**config.mk**
```make
export PLATFORM = asap7
export DESIGN_NAME = bp_resolve_unit
export DESIGN_NICKNAME = d
export VERILOG_FILES = /design/src/rtl/bp_pkg.sv /design/src/rtl/bp_resolve_unit_fifo.sv /design/src/rtl/bp_resolve_unit.sv
export SDC_FILE = /design/constraint.sdc
export NUM_CORES = 1
export LEC_CHECK = 0
export BUFFER_PORTS_ARGS = -buffer_cell BUFx2_ASAP7_75t_R
export CELL_PAD_IN_SITES_DETAIL_PLACEMENT = 0
export CELL_PAD_IN_SITES_GLOBAL_PLACEMENT = 1
export CORE_ASPECT_RATIO = 2
export CORE_MARGIN = 1
export CORE_UTILIZATION = 47
export CORNER = BC
export DETAILED_ROUTE_END_ITERATION = 12
export PLACE_DENSITY_LB_ADDON = 0.1
export SYNTH_ARGS = -nofsm -noshare
export SYNTH_HDL_FRONTEND = slang
export SYNTH_HIERARCHICAL = 1
export SYNTH_MINIMUM_KEEP_SIZE = 0
export SYNTH_SLANG_ARGS = --single-unit
```
**constraint.sdc**
```tcl
# times in ps, capacitances in fF
create_clock -name clk -period 470 [get_ports clk]
set_input_delay 94 -clock clk [delete_from_list [all_inputs] [get_ports clk]]
set_output_delay 94 -clock clk [all_outputs]
set_load 2 [all_outputs]
```
**src/rtl/bp_pkg.sv**
```systemverilog
// bp_pkg: types and constants shared by the gshare predictor and its EX-stage resolve unit
package bp_pkg;
  localparam int BP_PC_W = 14;
  typedef struct packed {
    logic [BP_PC_W-1:0] pc;
    logic               pred_taken;
    logic [BP_PC_W-1:0] alt_pc;
  } bp_entry_t;
  typedef enum logic {IDLE, FLUSH} bp_res_state_e;
endpackage

```
**src/rtl/bp_resolve_unit_fifo.sv**
```systemverilog
// bp_fifo: in-order synchronous FIFO with synchronous clear that overrides push
module bp_fifo #(
  parameter int W     = 8,
  parameter int DEPTH = 4
) (
  input  logic         clk,
  input  logic         rst,
  input  logic         push,
  input  logic         pop,
  input  logic         clr,
  input  logic [W-1:0] din,
  output logic         full,
  output logic         empty,
  output logic [W-1:0] head
);
  localparam int AW = $clog2(DEPTH);
  logic [W-1:0] mem [DEPTH];
  logic [AW-1:0] wptr, rptr;
  logic [AW:0] cnt;
  assign full  = cnt == (AW+1)'(DEPTH);
  assign empty = cnt == '0;
  assign head  = mem[rptr];
  always_ff @(posedge clk)
    if (push) mem[wptr] <= din;
  always_ff @(posedge clk) begin
    if (rst || clr) begin
      wptr <= '0;
      rptr <= '0;
      cnt  <= '0;
    end else begin
      if (push) wptr <= wptr + 1'b1;
      if (pop) rptr <= rptr + 1'b1;
      cnt <= cnt + (AW+1)'(push) - (AW+1)'(pop);
    end
  end
endmodule

```
**src/rtl/bp_resolve_unit.sv**
```systemverilog
// bp_resolve_unit: matches EX branch outcomes against queued fetch predictions, updates the predictor and recovers on mispredict
module bp_resolve_unit
  import bp_pkg::*;
#(
  parameter int PC_W         = BP_PC_W,
  parameter int DEPTH        = 4,
  parameter int FLUSH_CYCLES = 2,
  parameter int CNT_W        = 16
) (
  input  logic            clk,
  input  logic            rst,
  input  logic            pred_valid_F,
  input  logic [PC_W-1:0] pred_pc_F,
  input  logic            pred_taken_F,
  input  logic [PC_W-1:0] pred_alt_pc_F,
  output logic            queue_full,
  input  logic            resolve_valid_EX,
  input  logic            resolve_taken_EX,
  output logic            upd_en,
  output logic [PC_W-1:0] upd_pc,
  output logic            upd_taken,
  output logic            mispredict,
  output logic [PC_W-1:0] redirect_pc,
  output logic            flush_busy,
  output logic [CNT_W-1:0] branch_cnt,
  output logic [CNT_W-1:0] mispred_cnt,
  output logic            protocol_err
);
  localparam int FC_W = $clog2(FLUSH_CYCLES + 1);
  bp_res_state_e state, state_nx;
  logic [FC_W-1:0] fcnt, fcnt_nx;
  bp_entry_t head, din;
  logic empty, idle, res, mis, push, err_set;
  assign idle = state == IDLE;
  assign res  = idle && resolve_valid_EX && !empty;
  assign mis  = res && (resolve_taken_EX != head.pred_taken);
  // a correct pop frees the slot, so pushing while full is legal that cycle
  assign push = idle && pred_valid_F && (!queue_full || res);
  assign din  = '{pc: pred_pc_F, pred_taken: pred_taken_F, alt_pc: pred_alt_pc_F};
  assign err_set = idle ? (pred_valid_F && queue_full && !res) || (resolve_valid_EX && empty)
                        : resolve_valid_EX;
  assign flush_busy = !idle;
  bp_fifo #(.W($bits(bp_entry_t)), .DEPTH(DEPTH)) u_fifo (
    .clk   (clk),
    .rst   (rst),
    .push  (push),
    .pop   (res && !mis),
    .clr   (mis),
    .din   (din),
    .full  (queue_full),
    .empty (empty),
    .head  (head)
  );
  always_comb begin
    state_nx = idle ? (mis ? FLUSH : IDLE) : (fcnt == FC_W'(FLUSH_CYCLES - 1) ? IDLE : FLUSH);
    fcnt_nx  = idle ? '0 : fcnt + 1'b1;
  end
  always_ff @(posedge clk) begin
    if (rst) begin
      state        <= IDLE;
      fcnt         <= '0;
      upd_en       <= 1'b0;
      upd_pc       <= '0;
      upd_taken    <= 1'b0;
      mispredict   <= 1'b0;
      redirect_pc  <= '0;
      branch_cnt   <= '0;
      mispred_cnt  <= '0;
      protocol_err <= 1'b0;
    end else begin
      state      <= state_nx;
      fcnt       <= fcnt_nx;
      upd_en     <= res;
      mispredict <= mis;
      if (res) begin
        upd_pc    <= head.pc;
        upd_taken <= resolve_taken_EX;
      end
      if (mis) redirect_pc <= head.alt_pc;
      if (res && !(&branch_cnt)) branch_cnt <= branch_cnt + 1'b1;
      if (mis && !(&mispred_cnt)) mispred_cnt <= mispred_cnt + 1'b1;
      if (err_set) protocol_err <= 1'b1;
    end
  end
endmodule

```
Word-level counts from Yosys, hierarchy flattened

Memory sizes are Yosys's and may differ from the RTL's. A register that Yosys moved wholly into a read port is not among the register bits.
Cells that the tools add are included.

Register bits after elaboration: 74
Bits in writable memories: 116
Input bits: 34
Output and inout bits: 66
Word-level logic and storage cells: 57
Memories kept: 1

Add/subtract/negate cells: 7
Equal/unequal tests: 3
Muxes and demuxes: 8
Bitwise gates (word level): 1
Reductions and logical operators: 24

Memories:

| memory     | words | width | read ports | clocked after Yosys merged registers in | write ports | line                       | source |
|---|---|---|---|---|---|---|---|
| u_fifo.mem | 4     | 29    | 1          | 1                                       | 1           | bp_resolve_unit_fifo.sv:17 | `logic [W-1:0] mem [DEPTH];` |

Operators by type and width:

| kind                                          | count |
|---|---|
| adder 16 x 1 -> 16 bit, second input constant | 2 |
| AND reduction 16 bit                          | 2 |
| logical AND 1 bit                             | 11 |
| adder 2 x 1 -> 2 bit, second input constant   | 3 |
| logical NOT 1 bit                             | 6 |
| 2-to-1 mux 1 bit                              | 6 |
| 2-to-1 mux 2 bit                              | 2 |
| adder 3 x 1 -> 3 bit                          | 1 |
| == test 3 bit, second input constant          | 1 |
| logical NOT 3 bit                             | 1 |
| logical OR 1 bit                              | 3 |
| subtractor 3 x 1 -> 3 bit                     | 1 |
| == test 2 x 1 -> 1 bit, second input constant | 1 |
| OR reduction 2 bit                            | 1 |
| inequality test 1 bit                         | 1 |
| NOT 1 bit                                     | 1 |

Logic depth before layout (Yosys ltp)

Gate-level depths: netlist (run 1).

Word-level depth: 8
Mapped depth: 13
Mapped depth without buffers: 11

By module

Netlist (run 1), hierarchy kept.

Modules (own cells, without submodules):

| module          | times used | cells each | area an instance (sq um) | sequential area each (sq um) |
|---|---|---|---|---|
| bp_fifo         | 1          | 684        | 85.380                   | 36.450 |
| bp_resolve_unit | 1          | 337        | 43.157                   | 19.537 |

Worst setup path before layout (run 1)

OpenSTA, ideal clock, no wires.

Path type: in2reg
From: in resolve_valid_EX
To: reg u_fifo.cnt[2]
Library setup time: 15.0 ps
Arrival time: 353.3 ps
Required time: 455.0 ps
Slack: 101.6 ps
Cell stages on the path: 13
Buffers on the path: 5
Cells stage by stage: NAND2x1 > BUFx2 > NOR2x1 > BUFx2 > BUFx2 > OA211x2 > BUFx6f > BUFx2 > AND2x2 > FAx1 > XNOR2x2 > XNOR2x2 > AND2x2

Cells in the longest elaborated chain, start to end: 6
Elaborated cells between the ends (all ways): 10
Classes of those cells: 2 x add/sub; 8 x reduce/logical

RTL lines:

| item                           | line                       | source |
|---|---|---|
| from (decl)                    | bp_resolve_unit.sv:17      | `input logic resolve_valid_EX,` |
| logical AND 1 bit (2 in a row) | bp_resolve_unit.sv:35      | `assign res = idle && resolve_valid_EX && !empty;` |
| logical OR 1 bit               | bp_resolve_unit.sv:38      | `assign push = idle && pred_valid_F && (!queue_full \|\| res);` |
| logical AND 1 bit              | bp_resolve_unit.sv:38      |  |
| via push                       | bp_resolve_unit.sv:33      | `logic empty, idle, res, mis, push, err_set;` |
| adder 3 x 1 -> 3 bit           | bp_resolve_unit_fifo.sv:33 | `cnt <= cnt + (AW+1)'(push) - (AW+1)'(pop);` |
| subtractor 3 x 1 -> 3 bit      | bp_resolve_unit_fifo.sv:33 |  |
| to (signal assigned)           | bp_resolve_unit_fifo.sv:33 |  |
| to (decl)                      | bp_resolve_unit_fifo.sv:19 | `logic [AW:0] cnt;` |

The timed path passes the listed nets, and every way through them passes these cells.
A chain may end at the register's enable or synchronous reset.

==> results.py, run 1 <==
metrics = {
    "clock_tree": {
        "cts_root_buf": "BUFx8",
        "htreeDepth": 4,
        "cts_setup_buffers": 0,
        "numCtsBuffers": 17,
        "clk_pin_slew_ps": 11,
        "hold_buffers": 0,
        "insertion_delay_ps": 62,
        "cts_buffer_depth": 2,
        "cts_tree": "built",
        "cts.sinks": 192,
        "post_cts_resized": 0,
    },
    "power_and_ir_drop": {
        "power_density_nw_per_um2": 20300,
        "ir_worst_vdd_v": 0.00509,
        "swShare": 0.300,
        "p_int_mw": 2.03,
        "combinationalPowerShare": 0.360,
        "p_sw_mw": 0.867,
        "p_seq_frac": 0.412,
        "p_leak_nw": 87.6,
        "p_clk_frac": 0.229,
        "p_total_mw": 2.89,
    },
    "placement": {
        "dp_hpwl_um": 1700,
        "place_congestion": 0.530,
        "port-buffer-count": 99,
    },
    "floorplanning": {
        "die_w_um": 13.7,
        "initial_utilization": 0.475,
        "io_pins": 100,
        "core-area_um2": 271,
        "die_area_um2": 348,
        "die_y_um": 25.4,
        "placementRows": 86,
    },
    "timing": {
        "setup-violations-final": 0,
        "slew_violations": 0,
        "worstMarginPinSlew_ps": 199,
        "post-route-period-util": 0.742,
        "rsz0062_at_grt": "no",
        "min_period_ps": 349,
        "skew_ps": 7.38,
        "slew_headroom": 0.379,
        "hold_viol_final": 0,
        "fin_setup_tns_ps": 0,
        "fmax_mhz": 2870,
    },
    "layout": {
        "regArea_um2": 56.0,
        "fill_cells": 1582,
        "area_growth_pct": 10.8,
        "diodes": 0,
        "final_cell_mix": "190 x DFFHQNx1, 164 x INVx1, 102 x BUFx2, 97 x OA21x2, 89 x AO21x1",
        "drive_above_1_share": 0.344,
        "multiInputGateArea_um2": 58.5,
        "finalNetCount": 1112,
        "layout_commonest_cell": "DFFHQNx1",
    },
    "yosys": {
        "syn_area_um2": 129,
        "ys_seq_elements": 192,
        "synth_cells": 1021,
        "synth-seq-area-share": 0.436,
        "yosysWarningCount": 33,
        "ys_types": 32,
        "synth_fp_nets": 1056,
        "avgSynthCellArea_um2": 0.126,
    },
    "setup_path": {
        "path_class": "register to register",
        "cp-start-kind": "register",
        "cp-end-kind": "register",
        "critPathBufInv": 2,
        "worstPathRequired_ps": 521,
        "slowest_stage": "INVx1",
        "reg2reg_slack_ps": 121,
        "path_delay_family": "simple AND/OR/NAND/NOR gates",
        "reg2regPathDepth": 9,
        "path_cells": "BUFx3, OA211x2, AO21x1, XNOR2x2, OR3x1, INVx1, AND4x1, XNOR2x2, AND2x2",
        "worstPathArrival_ps": 400,
        "critical-path-max-stage-delay_ps": 69,
        "crit_top_cell": "XNOR2x2",
        "critical_path.max_fanout": 30,
        "cp_num_cells": 9,
    },
    "route": {
        "drtIter0Drc": 108,
        "wl_m3_um": 1350,
        "drt_pre_antenna_iters": 4,
        "via_per_inst": 6.66,
        "wl_m2_um": 1040,
        "wl_per_cell_um": 2.05,
        "wl_m4_um": 139,
        "ant_nets": 0,
        "wirelength_um": 2580,
        "vias": 8390,
        "drc": 0,
    },
    "job": {
        "maxCapViolCount": 0,
    },
    "worst_hold_path": {
        "min_path_type": "register to register",
        "worstHoldPathCells": 1,
    },
    "status": {
        "status": "complete, no violations",
    },
    "grt": {
        "grt_pass1_vias": 7914,
        "grt_pass1_wl_um": 4060,
        "groute.usage.overall": 0.0925,
        "grt_max_degree": 77,
        "gr-total-overflow": 0,
    },
}
[worst register-to-register path, stage delays in order, from the launching register on]
cell and delay (ps):
DFFHQNx1 34, BUFx3 29, OA211x2 42, AO21x1 17
XNOR2x2 21, OR3x1 46, INVx1 72, AND4x1 43
XNOR2x2 23, AND2x2 14
[cell type report]
| class | instances | share of cell area |
|---|---|---|
| multi-input cells | 586 | 0.410 |
| flip-flops and latches | 192 | 0.393 |
| repair buffers | 113 | 0.0597 |
| inverters | 167 | 0.0516 |
| clock buffers | 26 | 0.0484 |
| well taps | 172 | 0.0352 |
| clock inverters | 3 | 0.00154 |
[synth_stat cells]
library cell,n,share of area
BUFx2,50,0.028
OA211x2,61,0.055
XNOR2x2,21,0.026
BUFx3,10,0.0068
OR3x4,1,0.0010
INVx1,164,0.056
OR3x1,54,0.037
NAND2x1,64,0.044
DFFHQNx1,192,0.44
AO21x1,89,0.061
AND4x1,32,0.025
OR5x1,6,0.0054
OR2x2,18,0.012
NAND2x2,1,0.0011
NOR2x1,41,0.028
AND3x4,1,0.0016
OA21x2,97,0.077
NOR3x1,3,0.0037
NAND3x1,1,0.0012
AOI211x1,1,0.0014
INVx2,3,0.0014
AND2x2,21,0.014
AOI21x1,8,0.0073
OR2x4,1,0.00091
FAx1,1,0.0016
AND3x1,16,0.011
AND3x2,1,0.00079
OAI21x1,7,0.0064
BUFx6f,12,0.014
BUFx4f,4,0.0036
OR4x1,36,0.029
OR4x2,4,0.0036
[power groups by stage]
stage | Combinational [mW] | Sequential, mW | Clock [mW]
2_1_floorplan | 0.953 | 1.19 | 0
3_3_place_gp | 1.04 | 1.21 | 0
3_5_place_dp | 1.04 | 1.21 | 0
4_1_cts | 1.05 | 1.19 | 0.670
5_1_grt | 1.10 | 1.20 | 0.690
6_report | 1.04 | 1.19 | 0.661
[per-layer routing]
metal	GRT usage	up-vias
M1	-	3502
M6	0	0
M4	0.0266	47
M3	0.201	302
M2	0.195	4537
M7	0	-
M5	0.0238	2
[kinds of logic (layout without fill, tap and decap cells)]
| kind of cell | count (synthesis) | after routing | share of synthesized area |
|---|---|---|---|
| adders and majority gates | 1 | 1 | 0.00159 |
| and+or+nand+nor | 301 | 301 | 0.219 |
| AOI/OAI and AO/OA | 263 | 263 | 0.208 |
| buffers and inverters | 243 | 309 | 0.110 |
| DFF | 192 | 192 | 0.436 |
| xor gates and xnor gates | 21 | 21 | 0.0262 |
[final timing paths]
| path | from | to |
|---|---|---|
| worst max-delay path | register | mispred_cnt[3]$_SDFFE_PP0P_ |
| worst min-delay path | u_fifo/mem[2][12]$_DFFE_PP_ | u_fifo/mem[2][12]$_DFFE_PP_ |
| worst max register to register | register | mispred_cnt[3]$_SDFFE_PP0P_ |
| worst min register to register | u_fifo/mem[2][12]$_DFFE_PP_ | u_fifo/mem[2][12]$_DFFE_PP_ |
[flip-flops by register name (all words and copies together), names as in the netlist, 2 cells and up, named ones only]
register	cells
upd_pc	14
redirect_pc	14
mispred_cnt	16
branch_cnt	16
u_fifo/rptr	2
fcnt	2
u_fifo/cnt	3
u_fifo/wptr	2
u_fifo/mem	116
[through the flow]
step / setup slack, ps / cell area (µm²) / cells / utilization / hold WS [ps]
finish: 121 / 142 / 1259 / 0.526 / 36.6
floorplan: 102 / 129 / 1021 / - / 35.2
CTS: 116 / 142 / 1259 / 0.526 / 36.6
global placement: 110 / 135 / 1230 / 0.500 / 36.1
global route: 106 / 142 / 1259 / 0.526 / 37.7
detailed placement: 110 / 135 / 1230 / 0.500 / 36.3
No activity file was read; power rests on OpenSTA's default activity.
==> run 2, diff against run 1 <==
--- a/config.mk
+++ b/config.mk
@@ -5,12 +5,13 @@
 export SDC_FILE = /design/constraint.sdc
 export NUM_CORES = 1
 export LEC_CHECK = 0
+export ABC_AREA = 1
 export BUFFER_PORTS_ARGS = -buffer_cell BUFx2_ASAP7_75t_R
 export CELL_PAD_IN_SITES_DETAIL_PLACEMENT = 0
 export CELL_PAD_IN_SITES_GLOBAL_PLACEMENT = 1
 export CORE_ASPECT_RATIO = 2
 export CORE_MARGIN = 1
-export CORE_UTILIZATION = 47
+export CORE_UTILIZATION = 48
 export CORNER = BC
 export DETAILED_ROUTE_END_ITERATION = 12
 export PLACE_DENSITY_LB_ADDON = 0.1
==> constraint.sdc (replaced) <==
# times in ps, capacitances in fF
create_clock -name clk -period 340 [get_ports clk]
set_input_delay 68 -clock clk [delete_from_list [all_inputs] [get_ports clk]]
set_output_delay 68 -clock clk [all_outputs]
set_load 2 [all_outputs]
==> results.py, run 2 <==
metrics = {
    "yosys": {
        "synth_top_area_share": 0.374,
        "yosysWarningCount": 33,
        "ys_types": 32,
        "synthTopCellsByArea": "DFFHQNx1 37%, OAI21x1 13%, NAND2x1 7.5%",
        "synth_top_flop_cell": "DFFHQNx1",
        "ys_async_sr_fraction": 0,
        "ys_seq_elements": 192,
        "synth_common_cells": "192 x DFFHQNx1, 169 x INVx1, 164 x OAI21x1",
        "yosysMostFrequentCell": "DFFHQNx1",
        "synth_fp_nets": 1211,
        "synth-seq-area-share": 0.374,
        "syn_area_um2": 150,
        "avgSynthCellArea_um2": 0.127,
        "synth_top_cell_by_area": "DFFHQNx1",
        "synth_cells": 1176,
    },
    "clock_tree": {
        "clk_pin_slew_ps": 12,
        "numCtsBuffers": 17,
        "post_cts_resized": 0,
        "cts_setup_buffers": 0,
        "cts_tree": "built",
        "htreeDepth": 4,
        "cts.sinks": 192,
        "hold_buffers": 0,
        "cts_buffer_depth": 2,
        "insertion_delay_ps": 60,
        "cts_root_buf": "BUFx8",
    },
    "layout": {
        "largest_register_ffs": 116,
        "diodes": 0,
        "multiInputGateArea_um2": 78.6,
        "largest_register": "u_fifo/mem",
        "regArea_um2": 56.1,
        "finalNetCount": 1272,
        "drive_above_1_share": 0.214,
        "top_regs": "u_fifo/mem x116, branch_cnt x16, mispred_cnt x16",
        "final_cell_mix": "189 x DFFHQNx1, 169 x INVx1, 164 x OAI21x1, 128 x NAND2x1, 118 x NOR2x1",
        "fill_cells": 1654,
        "area_growth_pct": 10.4,
        "layout_commonest_cell": "DFFHQNx1",
    },
    "setup_path": {
        "worstPathArrival_ps": 322,
        "regToRegEndpoint": "mispred_cnt[0]$_SDFFE_PP0P_",
        "reg2regPathDepth": 9,
        "critPathBufInv": 3,
        "path_delay_family": "buffers and inverters",
        "path_class": "register to register",
        "cp-start-kind": "register",
        "critical_path.max_fanout": 23,
        "cp-endpoint": "mispred_cnt[0]$_SDFFE_PP0P_",
        "path_cells": "AND3x1, INVx1, NAND3x2, BUFx3, NOR2x2, INVx3, AOI21x1, XOR2x2, NOR2x1",
        "cp-end-kind": "register",
        "slowest_stage": "AOI21x1",
        "worstPathRequired_ps": 388,
        "critical-path-max-stage-delay_ps": 51,
        "reg2reg_slack_ps": 66,
        "cp_num_cells": 9,
        "startpoint": "u_fifo/cnt[1]$_SDFF_PP0_",
        "r2r_start": "u_fifo/cnt[1]$_SDFF_PP0_",
    },
    "timing": {
        "hold_viol_final": 0,
        "fin_setup_tns_ps": 0,
        "worst_slack_ps": 66.0,
        "worstMarginPinSlew_ps": 216,
        "skew_ps": 4.76,
        "slew_headroom": 0.325,
        "rsz0062_at_grt": "no",
        "post-route-period-util": 0.806,
        "slew_violations": 0,
        "setup-violations-final": 0,
        "whs_ps": 25.3,
        "min_period_ps": 274,
        "fmax_mhz": 3650,
    },
    "floorplanning": {
        "io_pins": 100,
        "die_y_um": 27.0,
        "die_area_um2": 391,
        "initial_utilization": 0.485,
        "placementRows": 92,
        "core-area_um2": 309,
        "die_w_um": 14.5,
    },
    "grt": {
        "grt_pass1_wl_um": 4430,
        "gr-total-overflow": 0,
        "grt_max_degree": 85,
        "grt_pass1_vias": 8937,
        "groute.usage.overall": 0.0874,
    },
    "job": {
        "maxCapViolCount": 0,
    },
    "power_and_ir_drop": {
        "ir_worst_vdd_v": 0.00673,
        "p_int_mw": 2.79,
        "p_total_mw": 4.35,
        "power_density_nw_per_um2": 26300,
        "p_seq_frac": 0.383,
        "p_clk_frac": 0.232,
        "combinationalPowerShare": 0.386,
        "p_leak_nw": 96.1,
        "p_sw_mw": 1.55,
        "swShare": 0.357,
    },
    "route": {
        "vias": 9250,
        "drt_pre_antenna_iters": 4,
        "ant_nets": 0,
        "via_per_inst": 6.45,
        "drtIter0Drc": 133,
        "wirelength_um": 2700,
        "drc": 0,
        "wl_per_cell_um": 1.88,
    },
    "placement": {
        "place_congestion": 0.535,
        "place_ws_ps": 60.2,
        "dp_hpwl_um": 1870,
        "port-buffer-count": 99,
    },
    "worst_hold_path": {
        "min_path_type": "input port to register",
    },
    "status": {
        "status": "complete, no violations",
    },
}
## run 2: cell types whose count changed in the layout (fill, tap and decap cells not counted), sizes merged, moves of 28 or more
| cell | before | now |
|---|---|---|
| OA21 | 97 | 63 |
| AOI211 | 1 | 29 |
| AND4 | 32 | 0 |
| OR4 | 40 | 1 |
| NOR2 | 41 | 127 |
| AOI21 | 8 | 61 |
| NAND2 | 65 | 134 |
| OR3 | 55 | 1 |
| OAI21 | 7 | 164 |
| OA211 | 61 | 0 |
| NAND3 | 1 | 35 |
## run 2: stage by stage
step	util	instances	area (µm²)
global placement	0.509	1402	157
detailed placement	0.509	1402	157
finish	0.536	1434	165
floorplan	-	1176	150
global route	0.536	1434	165
CTS	0.536	1434	165
## run 2: cell type report
| class | count | share of cell area |
|---|---|---|
| inverters | 176 | 0.0477 |
| multi-input cells | 732 | 0.476 |
| clock inverters | 3 | 0.00150 |
| clock buffers | 29 | 0.0473 |
| flip-flops and latches | 192 | 0.339 |
| well taps | 184 | 0.0325 |
| repair buffers | 118 | 0.0559 |
## run 2: power by group through the flow
stage / clock [mW] / sequential (mW) / combinational, mW
after floorplan: 0 / 1.67 / 1.54
after global placement: 0 / 1.69 / 1.67
after detailed placement: 0 / 1.69 / 1.69
after CTS: 1.02 / 1.67 / 1.69
after global routing: 1.04 / 1.68 / 1.78
final: 1.01 / 1.66 / 1.68
## run 2: logic make-up after synthesis
logic type | count (synthesis) | synth area share
AOI/OAI and AO/OA | 388 | 0.294
and+or+nand+nor | 334 | 0.221
buffers and inverters | 252 | 0.100
DFF | 192 | 0.374
xor gates and xnor gates | 9 | 0.00965
adders and majority gates | 1 | 0.00136
## run 2: tightest hold or removal path: cells and delay by family
| family | cells | cell delay (ps) |
|---|---|---|
| AND/OR/NAND/NOR | 2 | 16 |
| buffers and inverters | 1 | 14 |
## run 2: how the worst min path moves through the flow
| stage | from | end | slack, ps | cells after the start |
|---|---|---|---|---|
| floorplan | mispred_cnt[2]$_SDFFE_PP0P_ | mispred_cnt[2]$_SDFFE_PP0P_ | 39 | 1 |
| global placement | mispred_cnt[15]$_SDFFE_PP0P_ | mispred_cnt[15]$_SDFFE_PP0P_ | 40 | 1 |
| detailed placement | mispred_cnt[15]$_SDFFE_PP0P_ | mispred_cnt[15]$_SDFFE_PP0P_ | 40 | 1 |
| CTS | pred_alt_pc_F[4] | u_fifo/mem[3][4]$_DFFE_PP_ | 22 | 3 |
| global route | pred_pc_F[12] | u_fifo/mem[3][27]$_DFFE_PP_ | 24 | 3 |
| finish | pred_alt_pc_F[4] | u_fifo/mem[3][4]$_DFFE_PP_ | 25 | 3 |
## run 2: per-layer routing
| metal | up-vias | part of all wire | wire, µm | global-route usage |
|---|---|---|---|---|
| M7 | - | 0 | 0 | 0 |
| M3 | 264 | 0.52 | 1400 | 0.185 |
| M6 | 0 | 0 | 0 | 0 |
| M4 | 69 | 0.044 | 118 | 0.0209 |
| M5 | 2 | 0.026 | 70 | 0.0263 |
| M2 | 5037 | 0.41 | 1110 | 0.192 |
| M1 | 3878 | - | - | - |
